## src/rtl/cdb_arbiter_pkg.sv

```systemverilog
// Shared definitions for the CDB arbiter: FSM encoding, the empty-tag constant
// and default bus widths.
package cdb_arbiter_pkg;

  typedef enum logic [1:0] {
    ST_IDLE    = 2'b00,
    ST_GRANT   = 2'b01,
    ST_RELEASE = 2'b10
  } arb_state_t;

  // Tag value meaning "no reservation station"; never a valid broadcast source.
  localparam logic [5:0] NO_RS_TAG = 6'b000000;

  localparam int DEF_TAG_W  = 6;
  localparam int DEF_DATA_W = 32;
  localparam int CNT_W      = 4;

endpackage

```

## src/rtl/cdb_arbiter_rr_pick.sv

```systemverilog
// Combinational round-robin picker: first set request bit at or after 'start',
// wrapping modulo N.
module cdb_arbiter_rr_pick #(
  parameter int N  = 4,
  parameter int IW = $clog2(N)
) (
  input  logic [N-1:0]  req,
  input  logic [IW-1:0] start,
  output logic [IW-1:0] idx,
  output logic          found
);

  logic [IW:0] pos;

  // Walk offsets from farthest to nearest so the nearest set bit wins.
  always_comb begin
    found = 1'b0;
    idx   = '0;
    pos   = '0;
    for (int i = N - 1; i >= 0; i--) begin
      pos = {1'b0, start} + (IW + 1)'(i);
      if (pos >= (IW + 1)'(N)) pos = pos - (IW + 1)'(N);
      if (req[pos[IW-1:0]]) begin
        found = 1'b1;
        idx   = pos[IW-1:0];
      end
    end
  end

endmodule

```

## src/rtl/cdb_arbiter.sv

```systemverilog
// Round-robin common-data-bus arbiter with registered one-cycle broadcast.
// Optional write/tag check enabled by defining CDB_ARB_WRITE_CHECK_EN.
//
// state      | meaning
// IDLE       | no grant; arbitrate among rts each cycle
// GRANT      | xmit held for XMIT_CYCLES cycles; last cycle captures the bus
// RELEASE    | one dead cycle so the winner's rts is low before re-arbitration
module cdb_arbiter
  import cdb_arbiter_pkg::*;
#(
  parameter int NUM_UNITS   = 4,
  parameter int XMIT_CYCLES = 1,
  parameter int TAG_W       = DEF_TAG_W,
  parameter int DATA_W      = DEF_DATA_W,
  localparam int IW         = $clog2(NUM_UNITS)
) (
  input  logic                 clock,
  input  logic                 reset,
  input  logic [NUM_UNITS-1:0] rts,
  output logic [NUM_UNITS-1:0] xmit,
  input  logic [DATA_W-1:0]    CDB_data,
  input  logic [TAG_W-1:0]     CDB_source,
  input  logic                 CDB_write,
  output logic                 cdb_busy,
  output logic [IW-1:0]        grant_id,
  output logic                 bc_valid,
  output logic [TAG_W-1:0]     bc_tag,
  output logic [DATA_W-1:0]    bc_data,
  output logic                 protocol_error
);

  arb_state_t       state;
  logic [IW-1:0]    rr_ptr;
  logic [CNT_W-1:0] hold_cnt;
  logic [IW-1:0]    win_idx;
  logic             win_found;
  logic             bus_ok;

  cdb_arbiter_rr_pick #(.N(NUM_UNITS), .IW(IW)) u_pick (
    .req   (rts),
    .start (rr_ptr),
    .idx   (win_idx),
    .found (win_found)
  );

`ifdef CDB_ARB_WRITE_CHECK_EN
  assign bus_ok = CDB_write && (CDB_source != TAG_W'(NO_RS_TAG));
`else
  logic unused_write;
  assign unused_write = CDB_write;
  assign bus_ok       = 1'b1;
`endif

  always_ff @(posedge clock) begin
    if (reset) begin
      state          <= ST_IDLE;
      rr_ptr         <= '0;
      hold_cnt       <= '0;
      xmit           <= '0;
      cdb_busy       <= 1'b0;
      grant_id       <= '0;
      bc_valid       <= 1'b0;
      bc_tag         <= '0;
      bc_data        <= '0;
      protocol_error <= 1'b0;
    end else begin
      bc_valid       <= 1'b0;
      protocol_error <= 1'b0;
      case (state)
        ST_IDLE: begin
          if (win_found) begin
            xmit     <= {{(NUM_UNITS-1){1'b0}}, 1'b1} << win_idx;
            cdb_busy <= 1'b1;
            grant_id <= win_idx;
            hold_cnt <= CNT_W'(XMIT_CYCLES - 1);
            state    <= ST_GRANT;
          end
        end
        ST_GRANT: begin
          if (hold_cnt == '0) begin
            bc_tag         <= CDB_source;
            bc_data        <= CDB_data;
            bc_valid       <= bus_ok;
            protocol_error <= !bus_ok;
            xmit           <= '0;
            cdb_busy       <= 1'b0;
            rr_ptr         <= (grant_id == IW'(NUM_UNITS - 1)) ? '0 : grant_id + 1'b1;
            state          <= ST_RELEASE;
          end else begin
            hold_cnt <= hold_cnt - 1'b1;
          end
        end
        ST_RELEASE: state <= ST_IDLE;
        default:    state <= ST_IDLE;
      endcase
    end
  end

endmodule

```

## config.mk

```make
export PLATFORM = asap7
export DESIGN_NAME = cdb_arbiter
export DESIGN_NICKNAME = d
export VERILOG_FILES = /design/src/rtl/cdb_arbiter_pkg.sv /design/src/rtl/cdb_arbiter_rr_pick.sv /design/src/rtl/cdb_arbiter.sv
export SDC_FILE = /design/constraint.sdc
export NUM_CORES = 1
export LEC_CHECK = 0
export BUFFER_PORTS_ARGS = -buffer_cell BUFx2_ASAP7_75t_R
export CAP_MARGIN = 0
export CORE_UTILIZATION = 55
export CORNER = BC
export DETAILED_ROUTE_END_ITERATION = 6
export PLACE_DENSITY_LB_ADDON = 0.25
export SLEW_MARGIN = 25
export SYNTH_ARGS = -nofsm -noshare
export SYNTH_HDL_FRONTEND = slang
export SYNTH_HIERARCHICAL = 1
export SYNTH_MINIMUM_KEEP_SIZE = 0
export SYNTH_SLANG_ARGS = --single-unit
```

## constraint.sdc

```tcl
# times in ps, capacitances in fF
create_clock -name clock -period 405 [get_ports clock]
set_input_delay 20.25 -clock clock [delete_from_list [all_inputs] [get_ports clock]]
set_output_delay 20.25 -clock clock [all_outputs]
set_load 0.5 [all_outputs]
```

# Word-level counts from Yosys, hierarchy flattened
# Index checks and enable logic that the tools add are counted.
# totals
in_bits	45
out_inout_bits	47
wordCells	76
register_bits	54
# op_classes
mux	34
eq_ne	5
n_bitwise	1
add_sub_neg	9
shifts	1
n_lt_le_gt_ge	8
reduce_logical	9
# ops
cell	count
two-way mux 2 bit	11
two-way mux 4 bit	4
one-hot mux 4 bit (2 select lines)	2
< comparator 2 x 3 -> 1 bit, second input constant	4
two-way mux 1 bit	11
greater-or-equal comparator 3 bit, second input constant	3
binary-select mux 1 bit (select 2 bit)	4
subtractor 2 x 1 -> 2 bit, second input constant	4
adder 2 x 2 -> 3 bit, second input constant	2
AND reduction 2 bit	3
AND reduction 3 bit	2
zero test 4 bit	1
!= test 2 bit, second input constant	2
one-hot mux 2 bit (2 select lines)	1
left shift 1 x 2 -> 4 bit, first input constant	1
subtractor 4 x 1 -> 4 bit, second input constant	1
adder 2 x 1 -> 3 bit, second input constant	1
greater-or-equal comparator 2 x 3 -> 1 bit, second input constant	1
adder 2 x 1 -> 2 bit, second input constant	1
equality test 2 x 1 -> 1 bit, second input constant	1
equality test 2 bit, second input constant	1
zero test 2 bit	1
!= test 2 x 1 -> 1 bit, second input constant	1
one-hot mux 1 bit (2 select lines)	1
other kinds (3)	3

# Longest topological paths before layout
# Gate-level depths: netlist of the first run.
# logic_depth
depth_word	12
mapped_depth	7
depth_no_buf	7

# Modules after synthesis
# The synthesis of the first run kept the hierarchy.
# modules_own_cells
module	cells_per_inst	instances	seq_area_each_um2	area_per_inst_um2
cdb_arbiter	310	1	15.746	40.387
cdb_arbiter_rr_pick	14	1	0.000	1.268

# Worst setup path before layout of the first run
# Ideal clock, no wire load.
# synth_timing
path_type	register -> register
from	register rr_ptr[1]
to	register xmit[3]
arrival_time_ps	150.8
slack_ps	240.3
synth_period_minus_slack_ps	164.7
n_path_buf	0
t_required_ps	391.1
stages_incl_launch_ff	8
setup_ps	13.9
path_cell_list	DFFHQNx1 -> INVx1 -> NAND2x1 -> OA21x2 -> OA211x2 -> AND5x1 -> INVx1 -> AOI21x1
# synth_between
elab_chain_len	12
elab_cells_between_ends	36
classes_between	add/sub (7); order compare (4); eq/ne (1); shift (1); mux (22); reduce/logical (1)
# synth_lines
element	line_no	text
start: declaration	cdb_arbiter.sv:33	logic [IW-1:0] rr_ptr;
start signal: assignment	cdb_arbiter.sv:87	rr_ptr <= (grant_id == IW'(NUM_UNITS - 1)) ? '0 : grant_id + 1'b1;
adder 2 x 2 -> 3 bit	cdb_arbiter_rr_pick.sv:21	pos = {1'b0, start} + (IW + 1)'(i);
greater-or-equal comparator 3 bit / subtractor 2 x 1 -> 2 bit (equally long branches)	cdb_arbiter_rr_pick.sv:22	if (pos >= (IW + 1)'(N)) pos = pos - (IW + 1)'(N);
two-way mux 2 bit	cdb_arbiter_rr_pick.sv:22	
binary-select mux 1 bit (select 2 bit)	cdb_arbiter_rr_pick.sv:23	if (req[pos[IW-1:0]]) begin
two-way mux 1 bit (implied by the code)	cdb_arbiter_rr_pick.sv:23	
two-way mux 2 bit (3 in a row)	cdb_arbiter_rr_pick.sv:23	
two-way mux 2 bit *	cdb_arbiter_rr_pick.sv:23	
via win_idx[0]	cdb_arbiter.sv:35	logic [IW-1:0] win_idx;
left shift 1 x 2 -> 4 bit *	cdb_arbiter.sv:72	xmit <= {{(NUM_UNITS-1){1'b0}}, 1'b1} << win_idx;
two-way mux 4 bit *	cdb_arbiter.sv:71	if (win_found) begin
one-hot mux 4 bit (2 select lines) *	cdb_arbiter.sv:69	case (state)
end signal: assignment	cdb_arbiter.sv:72	
end: declaration	cdb_arbiter.sv:20	output logic [NUM_UNITS-1:0] xmit,
# Mark *: on every way through the listed nets, which the timed path passes. The rest lies on a longest branch. The select of a mux whose other input is x is not followed.
# A chain may end at the register's enable or synchronous reset.

# Worst setup path after layout of the first run
# layout_timing
from	register state[0]
to	register hold_cnt[2]
# layout_between
elab_chain_len	3
elab_cells_between_ends	7
classes_between	eq/ne (3); mux (1); reduce/logical (3)
# layout_lines
element	line_no	text
start: declaration	cdb_arbiter.sv:32	arb_state_t state;
start signal: assignment	cdb_arbiter.sv:56	state <= ST_IDLE;
start signal: assignment	cdb_arbiter.sv:76	state <= ST_GRANT;
start signal: assignment	cdb_arbiter.sv:88	state <= ST_RELEASE;
equality test 2 x 1 -> 1 bit / zero test 2 bit (equally long branches)	cdb_arbiter.sv:69	
!= test 2 bit (no source line), or another cell as far along	n/a	
AND reduction 3 bit (no source line)	n/a	
end signal: assignment	cdb_arbiter.sv:75	hold_cnt <= CNT_W'(XMIT_CYCLES - 1);
end signal: assignment	cdb_arbiter.sv:90	hold_cnt <= hold_cnt - 1'b1;
end: declaration	cdb_arbiter.sv:34	logic [CNT_W-1:0] hold_cnt;
# Several ways; a longest one is shown, not always the timed one.

==> flow_metrics.tcl, run 1 <==
set metrics [dict create \
    status "finished, final reports clean" \
    synth_comb_area_leader "compound AO/OA/AOI/OAI gates" \
    cts_hold_buffers 1 \
    crit_path_cell_trace "INVx1, BUFx3, AND5x1, AO221x1" \
    p_leak_nw 24.9 \
    reg2reg_from "state[0]" \
    overflow 0 \
    fin_skew_ps 4.27 \
    async_reset_ff_share_pct 0 \
    grt_pass1_wl_mm 1.26 \
    syn-cell-area_um2 41.7 \
    power_density_nw_per_um2 11900 \
    p_seq_share_pct 47.3 \
    ff_latch_area_um2 15.7 \
    ant_nets 0 \
    clk_pin_slew_ps 36 \
    dp_hpwl_um 546 \
    final_core_util_pct 67.5 \
    clockBufferDepth 2 \
    cts_num_sinks 54 \
    avgViaCountPerCell 6.34 \
    cp_data_required_time_ps 439 \
    max_freq_ghz 4.13 \
    grt_pass1_vias 2881 \
    synth_compound_area_share_pct 28.4 \
    gp_congestion 0.508 \
    drt-pass1-iter-count 4 \
    cts_tree "built" \
    crit_type "reg2reg" \
    p_switching_w 0.000180 \
    synthTopCellsByArea "DFFHQNx1 38%, AOI211x1 17%, AND4x1 11%" \
    regToRegSetupSlack_ps 163 \
    final_nets 441 \
    post_drt_wl_per_cell_um 1.69 \
    cts_made_buffers 5 \
    syn_nets 369 \
    yosys_warnings 33 \
    rsz0062_at_grt "no" \
    synth-simple-area-share_pct 16.0 \
    cap_violations 0 \
    synth_xor_area_share_pct 0.385 \
    rows 31 \
    die_w_um 10.7 \
    fin_ws_ps 163 \
    min_period_over_period_pct 59.9 \
    drive_gt1_share_pct 32.2 \
    cp_slowest_cell "DFFHQNx1" \
    synth_commonest_cells "97 x INVx1, 54 x DFFHQNx1, 43 x AND4x1, 40 x AOI211x1, 18 x BUFx2" \
    vias 2912 \
    cp-startpoint "state[0]" \
    drc 0 \
    synth.top_cell.area_share_pct 37.8 \
    clock_power_share_pct 23.8 \
    dieArea_um2 115 \
    ys_seq_area_share_pct 37.8 \
    portBuffers 89 \
    crit_fanout 45 \
    ys_ff_latch 54 \
    timing.rr.end "hold_cnt[2]" \
    syn_inst 324 \
    start_util_pct 57.6 \
    multi_input_area_um2 18.6 \
    peakVddDrop_mv 4.10 \
    combPwrFrac_pct 28.9 \
    routed_wl_um 775 \
    cts-root-buf "BUFx2" \
    drt_iter0_drc 93 \
    grt.total_usage_pct 8.44 \
    clk_latency_ps 43 \
    crit_end "hold_cnt[2]" \
    r2r_cells 4 \
    synthAdderAreaFrac_pct 0 \
    synth.avg_cell_area_um2 0.129 \
    p_int_w 0.000401 \
    tns_ps 0 \
    post_cts_resized 0 \
    cts_setup_buffers 0 \
    cp-start-kind "register" \
    io_pins 92 \
    fp.dieH_um 10.7 \
    worstHoldStart "CDB_data[5]" \
    yosysMostFrequentCell "INVx1" \
    area_growth_pct 17.1 \
    synthFlopType "DFFHQNx1" \
    synthDistinctLibCells 24 \
    tightest_slew_ps 137 \
    synth_area_leader_cell "DFFHQNx1" \
    arrival_ps 276 \
    coreArea_um2 72.3 \
    grt_max_degree 46 \
    fin_crit_ps 242 \
    hold_viol 0 \
    n_antenna_cell 0 \
    htreeDepth 2 \
    holdCritPathClass "in2reg" \
    nFillCells 398 \
    maxSlewViolCount 0 \
    timing.critical_path.to_type "register" \
    pre_cts_slack_ps 169 \
    switching_share_pct 31.0 \
    setup_viol 0 \
    relSlewSlack_pct 57.3 \
    cpPeakStageDelay_ps 77 \
]
[placed cells by master, fill, tap and decap left out, drive strengths merged, types with 5 or more instances in the layout]
cell type / count
AND4: 43
AO31: 10
AOI21: 8
AOI211: 40
BUF: 104
DFFHQN: 54
INV: 98
NAND2: 7
OA211: 5
OR3: 5
[per-layer routing]
| layer | track usage, % | up-vias | wire length, um |
|---|---|---|---|
| M1 | - | 1220 | - |
| M3 | 17.0 | 170 | 350 |
| M7 | 0 | - | 0 |
| M2 | 17.5 | 1469 | 284 |
| M6 | 0 | 0 | 0 |
| M4 | 3.03 | 53 | 80 |
| M5 | 3.60 | 0 | 58 |
[through the flow]
| step | cells | area [um^2] | hold slack (ps) | total power [W] |
|---|---|---|---|---|
| finish | 459 | 48.8 | 5.02 | 0.000582 |
| global route | 459 | 48.8 | 3.05 | 0.000601 |
| CTS | 459 | 48.8 | 5.08 | 0.000585 |
| detailed placement | 450 | 47.6 | 40.1 | 0.000451 |
| global placement | 450 | 47.6 | 40.1 | 0.000450 |
| floorplan | 324 | 41.7 | 39.1 | 0.000417 |
[how the worst min path moves through the flow]
stage                   to  cells past startpoint
2_1_floorplan  bc_data[10]                      1
5_1_grt         bc_data[4]                      4
6_report        bc_data[5]                      4
4_1_cts         bc_data[3]                      4
3_3_place_gp   bc_data[23]                      1
3_5_place_dp     rr_ptr[0]                      1
[final cells by class]
| type | count | area share (%) |
|---|---|---|
| repair buffers | 96 | 14.5 |
| multi-input cells | 140 | 38.2 |
| inverters | 98 | 8.82 |
| tie cells | 1 | 0.0897 |
| well taps | 62 | 3.71 |
| clock buffers | 8 | 2.36 |
| flip-flops and latches | 54 | 32.3 |
[flip-flops by register name, summed over array words and instances (netlist names)]
| name | flops |
|---|---|
| grant_id | 2 |
| bc_valid | 1 |
| cdb_busy | 1 |
| xmit | 4 |
| hold_cnt | 4 |
| state | 2 |
| bc_tag | 6 |
| bc_data | 32 |
| rr_ptr | 2 |
[worst max-delay path: cells and delay by family, from the launching register on]
family	cells	cell delay, ps
buf+inv	2	85
simple gates	1	38
flops	1	77
compound gates	1	21
[kinds of logic (layout without fill, tap and decap cells)]
logic type / after synthesis / in the layout
compound gates: 72 / 72
flops: 54 / 54
other cells: 1 / 1
buf+inv: 129 / 202
simple gates: 67 / 67
xor+xnor: 1 / 1
[power groups by stage]
stage,sequential [W],combinational [W],clock [W]
floorplan,0.000276,0.000140,0
global placement,0.000282,0.000168,0
detailed placement,0.000283,0.000169,0
CTS,0.000275,0.000170,0.000140
global route,0.000277,0.000178,0.000145
finish,0.000275,0.000168,0.000138
Note: power is estimated with default switching activity, not from simulation.
==> inputs of run 2 (changes only) <==
--- a/config.mk
+++ b/config.mk
@@ -5,9 +5,10 @@
 export SDC_FILE = /design/constraint.sdc
 export NUM_CORES = 1
 export LEC_CHECK = 0
+export ABC_AREA = 1
 export BUFFER_PORTS_ARGS = -buffer_cell BUFx2_ASAP7_75t_R
 export CAP_MARGIN = 0
-export CORE_UTILIZATION = 55
+export CORE_UTILIZATION = 49
 export CORNER = BC
 export DETAILED_ROUTE_END_ITERATION = 6
 export PLACE_DENSITY_LB_ADDON = 0.25
==> constraint.sdc (replaced) <==
# times in ps, capacitances in fF
create_clock -name clock -period 210 [get_ports clock]
set_input_delay 10.5 -clock clock [delete_from_list [all_inputs] [get_ports clock]]
set_output_delay 10.5 -clock clock [all_outputs]
set_load 0.5 [all_outputs]
==> run 2 against run 1 <==
Synthesized cell count grew 9.6%. Sequential share of layout area shrank 6.1 points. Flip-flop and latch count is the same. The run now ends with negative setup slack unresolved. Via count grew 11%. Critical path type unchanged.
==> flow_metrics.tcl, run 2 <==
set metrics [dict create \
    r2r_cells 9 \
    regToRegSetupSlack_ps -7 \
    ys_seq_area_share_pct 35.4 \
    dr_wl_m3_um 394 \
    io_pins 92 \
    synthTopCellsByArea "DFFHQNx1 35%, OAI21x1 14%, NOR2x2 10%" \
    n_antenna_cell 0 \
    async_reset_ff_share_pct 0 \
    cts_num_sinks 54 \
    overflow 0 \
    dieArea_um2 133 \
    tns_ps -29.8 \
    hold_viol 0 \
    nFillCells 444 \
    synth_commonest_cells "68 x INVx1, 55 x OAI21x1, 54 x DFFHQNx1, 46 x AND2x2, 31 x NOR2x2" \
    route.layer.m2.wl_um 334 \
    timing.rr.end "hold_cnt[2]" \
    top_register "bc_data" \
    reg2reg_from "rr_ptr[0]" \
    synth_area_leader_cell "DFFHQNx1" \
    reg_top3 "bc_data (32), bc_tag (6)" \
    yosys_warnings 33 \
    synth.top_cell.area_share_pct 35.4 \
    cp_data_required_time_ps 242 \
    max_freq_ghz 4.61 \
    fp.dieH_um 11.5 \
    htreeDepth 2 \
    rsz0062_at_grt "yes" \
    worstHoldStart "CDB_data[7]" \
    setup_viol 7 \
    final_nets 583 \
    holdCritPathClass "in2reg" \
    whs_endpoint "bc_data[7]" \
    portBuffers 89 \
    area_growth_pct 35.2 \
    grt_max_degree 46 \
    dp_hpwl_um 575 \
    drt-pass1-iter-count 2 \
    avgViaCountPerCell 5.32 \
    grt.total_usage_pct 7.83 \
    maxSlewViolCount 0 \
    vias 3228 \
    cts-root-buf "BUFx2" \
    cp-start-kind "register" \
    relSlewSlack_pct 76.3 \
    yosysMostFrequentCell "INVx1" \
    cap_violations 0 \
    drive_gt1_share_pct 55.7 \
    tightest_slew_ps 76.0 \
    min_period_over_period_pct 103 \
    start_util_pct 51.2 \
    drt_iter0_drc 66 \
    gp_congestion 0.521 \
    post_drt_wl_per_cell_um 1.35 \
    fin_skew_ps 4.65 \
    drc 0 \
    status "finished, violations left" \
    largest_reg_flops 32 \
    ys_ff_latch 54 \
    syn-cell-area_um2 44.4 \
    timing.critical_path.to_type "register" \
    design_area_um2 60.1 \
    die_w_um 11.5 \
    mostFrequentLayoutCells "175 x BUFx2, 64 x INVx1, 55 x OAI21x1" \
    synth.avg_cell_area_um2 0.125 \
    crit_fanout 6 \
    synthDistinctLibCells 23 \
    arrival_ps 249 \
    placed_cell_area_um2 52.6 \
    violations "negative setup slack" \
    ant_nets 0 \
    rows 34 \
    syn_inst 355 \
    peakVddDrop_mv 12.9 \
    layout_commonest_cell "BUFx2" \
    clk_pin_slew_ps 40 \
    clockBufferDepth 2 \
    wl_m4_um 42 \
    fin_ws_ps -6.77 \
    syn_nets 400 \
    crit_type "reg2reg" \
    synthFlopType "DFFHQNx1" \
    power_density_nw_per_um2 47900 \
    clk_latency_ps 43 \
    routed_wl_um 818 \
    grt_pass1_vias 3268 \
    coreArea_um2 86.8 \
    hold_depth 5 \
    fin_crit_ps 217 \
    grt_pass1_wl_mm 1.41 \
    cts_made_buffers 5 \
    cts_tree "built" \
    p_leak_nw 36.4 \
]
## run 2: changes by cell type after synthesis, moves of 5 or more
| cell | before | now |
|---|---|---|
| OAI21x1 | 0 | 55 |
| OR3x1 | 5 | 0 |
| AOI211x1 | 40 | 0 |
| OA211x2 | 5 | 0 |
| NOR2x1 | 3 | 28 |
| NOR2x2 | 0 | 31 |
| NAND2x1 | 7 | 18 |
| AO31x2 | 10 | 0 |
| BUFx2 | 18 | 4 |
| AND2x2 | 2 | 46 |
| INVx1 | 97 | 68 |
| AND4x1 | 43 | 0 |
| AOI21x1 | 8 | 14 |
## run 2: worst max path at each step
| stage | start | endpoint | slack [ps] | cells past startpoint |
|---|---|---|---|---|
| after floorplan | rr_ptr[0] | xmit[0] | -14 | 10 |
| after global placement | rr_ptr[0] | xmit[2] | -12 | 9 |
| after detailed placement | rr_ptr[0] | xmit[0] | -17 | 9 |
| after CTS | rr_ptr[0] | xmit[1] | -5 | 13 |
| after global routing | rr_ptr[0] | xmit[0] | -12 | 10 |
| final | rr_ptr[0] | hold_cnt[2] | -7 | 9 |
## run 2: what timing repair did
item	CTS	global route
resized for setup	5	4
setup buffers	4	1
pin swaps	8	12
gates cloned	1	0
endpoints found under the setup margin	8	10
hold buffers	79	2
hold endpoints to repair	45	2
## run 2: worst max-delay path, stage by stage, from the launching register on
cell and delay, ps:
DFFHQNx1 53, INVx3 15, BUFx6f 18, NOR2x2 10
OR5x1 37, BUFx3 16, NAND3x1 17, BUFx6f 19
NAND3x1 9, AOI21x1 9
## run 2: area by class of cell
type                       instances  area, um^2  share of cell area [%]
sequential                        54        15.7                    26.2
tap                               68        1.98                    3.30
multi-input combinational        213        23.6                    39.2
tie                                1      0.0437                  0.0728
clock inverter                     1       0.102                   0.170
timing repair inverter             1      0.0583                  0.0970
clock buffer                       7       0.598                   0.995
inverter                          68        3.05                    5.07
timing repair buffer             194        15.0                    24.9
## run 2: kinds of logic (layout without fill, tap and decap cells)
group | Yosys count | after routing | share of synthesized area, %
AOI/OAI and AO/OA | 76 | 76 | 19.6
xor gates and xnor gates | 3 | 3 | 1.15
buffers and inverters | 87 | 271 | 12.0
DFF | 54 | 54 | 35.4
other | 1 | 1 | 0.0984
and+or+nand+nor | 134 | 134 | 31.7
## run 2: layer usage
layer  track usage, %  part of all wire, %  vias up
M7                  0                    0        -
M6                  0                    0        0
M5               2.78                  5.7        0
M4               1.82                  5.1       54
M3               16.0                   48      132
M2               17.5                   41     1621
M1                  -                    -     1421
## run 2: through the flow
step	hold slack, ps	util (%)	total power (W)	std cells	setup slack, ps
after floorplan	13.3	-	0.00233	355	-14.3
after CTS	0.331	68.8	0.00286	604	-4.81
after global routing	0.0334	69.3	0.00299	607	-11.9
final	0.725	69.3	0.00288	607	-6.77
after global placement	26.5	60.6	0.00259	512	-11.7
after detailed placement	27.0	60.6	0.00261	512	-17.3
## run 2: where the power goes
| group | internal [W] | switching (W) |
|---|---|---|
| logic | 0.000911 | 0.000950 |
| registers | 0.000721 | 0.000112 |
| clock network | 0.0000602 | 0.000127 |
==> inputs of run 3 (changes only) <==
--- a/config.mk
+++ b/config.mk
@@ -8,9 +8,11 @@
 export ABC_AREA = 1
 export BUFFER_PORTS_ARGS = -buffer_cell BUFx2_ASAP7_75t_R
 export CAP_MARGIN = 0
+export CORE_ASPECT_RATIO = 1.25
 export CORE_UTILIZATION = 49
 export CORNER = BC
 export DETAILED_ROUTE_END_ITERATION = 6
+export GPL_TIMING_DRIVEN = 0
 export PLACE_DENSITY_LB_ADDON = 0.25
 export SLEW_MARGIN = 25
 export SYNTH_ARGS = -nofsm -noshare
==> run 3 against run 2 <==
The flow still finishes with violations (negative setup slack). Setup slack got worse by 2.2 ps. Global-route usage rose by 0.73 points. Non-clock buffer count up 7. Final area increased by 3.1%. Wire length rose by 8.1%. Maximum frequency decreased by 0.99%. Sequential power barely moved. Sequential share of layout area fell by 0.79 points. Largest power group unchanged. Highest routed layer unchanged.
==> flow_metrics.tcl, run 3 (synthesized netlist as in run 2, its figures left out) <==
set metrics [dict create \
    critPathTopFamily "simple AND/OR/NAND/NOR gates" \
    maxSlewViolCount 0 \
    cts_num_sinks 54 \
    crit_type "reg2reg" \
    routed_wl_um 884 \
    status "finished, violations left" \
    cts_tree "built" \
    gp_congestion 0.512 \
    timing.critical_path.to_type "register" \
    fin_crit_ps 219 \
    max_freq_ghz 4.57 \
    die_w_um 10.5 \
    grt_max_degree 16 \
    largest_reg_flops 32 \
    drive_gt1_share_pct 56.1 \
    start_util_pct 49.8 \
    holdCritPathClass "in2reg" \
    peakVddDrop_mv 11.6 \
    clockBufferDepth 2 \
    drt-pass1-iter-count 4 \
    grt_pass1_vias 3538 \
    htreeDepth 2 \
    crit_path_cell_trace "INVx2, BUFx12f, BUFx4f, OAI21x1, OR5x1, NAND2x1, NOR2x1, AOI21x1, BUFx6f, OAI21x1, NOR2x1" \
    area_growth_pct 39.4 \
    cpPeakStageDelay_ps 45 \
    drc 0 \
    power_density_nw_per_um2 48500 \
    hold_viol 0 \
    avgViaCountPerCell 5.33 \
    violations "negative setup slack" \
    post_drt_wl_per_cell_um 1.42 \
    ff_latch_area_um2 15.7 \
    layout_commonest_cell "BUFx2" \
    fin_skew_ps 4.92 \
    rsz0062_at_grt "yes" \
    grt_pass1_wl_mm 1.51 \
    rows 39 \
    mostFrequentLayoutCells "176 x BUFx2, 65 x INVx1, 55 x OAI21x1" \
    crit_buf_inv 4 \
    n_antenna_cell 0 \
    reg_top3 "bc_data (32), bc_tag (6)" \
    clk_pin_slew_ps 34 \
    p_leak_nw 38.4 \
    min_period_over_period_pct 104 \
    cap_violations 0 \
    final_nets 589 \
    ant_nets 0 \
    fin_ws_ps -8.94 \
    vias 3318 \
    arrival_ps 253 \
    grt.total_usage_pct 8.56 \
    cp-start-kind "register" \
    drt_iter0_drc 27 \
    tns_ps -49.5 \
    setup_viol 7 \
    cp_data_required_time_ps 244 \
    hold_ws_ps 2.85 \
    cts-root-buf "BUFx2" \
    fp.dieH_um 12.6 \
    multi_input_area_um2 23.9 \
    crit_fanout 8 \
    cts_made_buffers 5 \
    top_register "bc_data" \
    dr_wl_m3_um 465 \
    portBuffers 88 \
    coreArea_um2 89.3 \
    tightest_slew_ps 55.4 \
    wl_m4_um 53 \
    io_pins 92 \
    final_core_util_pct 69.4 \
    clk_latency_ps 43 \
    dieArea_um2 133 \
    relSlewSlack_pct 82.7 \
    overflow 0 \
    nFillCells 476 \
    dp_hpwl_um 609 \
    route.layer.m2.wl_um 316 \
    cp_slowest_cell "DFFHQNx1" \
]
==> run 3: cell count changes in the layout (fill, tap and decap cells not counted), sizes merged <==
cell / before / now
BUF: 201 / 208
INV: 70 / 68
==> run 3: per-layer routing <==
metal,share of wire [%],global-route usage [%]
M2,36,16.4
M3,53,19.3
M4,6.0,2.32
M5,5.4,3.28
M6,0,0
M7,0,0
==> run 3: area by class of cell <==
cell class / count / share of cell area, %
timing repair buffer: 182 / 22.3
tap: 78 / 3.67
inverter: 68 / 4.87
tie: 1 / 0.0706
clock buffer: 7 / 1.34
sequential: 54 / 25.4
multi-input combinational: 213 / 38.5
buffer: 19 / 3.81
==> run 3: timing repair <==
action,CTS,global route
setup buffers,14,1
endpoints found under the setup margin,11,11
resized for setup,8,4
endpoints found under the hold margin,45,0
pin swaps,15,10
hold buffers,79,0
==> run 3: power by group <==
group	switching, W	internal [W]
Sequential	0.000112	0.000721
Clock	0.000121	0.0000977
Combinational	0.000979	0.000978
==> run 3: path summary, 6_finish.rpt <==
path                from         end  slack, ps  cells after the start
max            rr_ptr[0]     xmit[3]         -9                     11
min          CDB_data[0]  bc_data[0]          3                      5
max reg2reg    rr_ptr[0]     xmit[3]         -9                     11
min reg2reg      xmit[1]     xmit[1]         48                      2
==> run 3: metrics by stage <==
| step | worst slack [ps] | total power, W | std cells | instance area [um^2] |
|---|---|---|---|---|
| floorplan | -14.3 | 0.00233 | 355 | 44.5 |
| global placement | -29.7 | 0.00261 | 521 | 53.1 |
| detailed placement | -30.7 | 0.00263 | 521 | 53.1 |
| CTS | -9.15 | 0.00299 | 621 | 61.6 |
| global route | -18.4 | 0.00312 | 622 | 62.0 |
| finish | -8.94 | 0.00301 | 622 | 62.0 |
==> run 3: worst min-delay path, stage by stage <==
cell	delay, ps
BUFx2	10
BUFx2	12
BUFx2	13
OAI21x1	8
NOR2x1	6
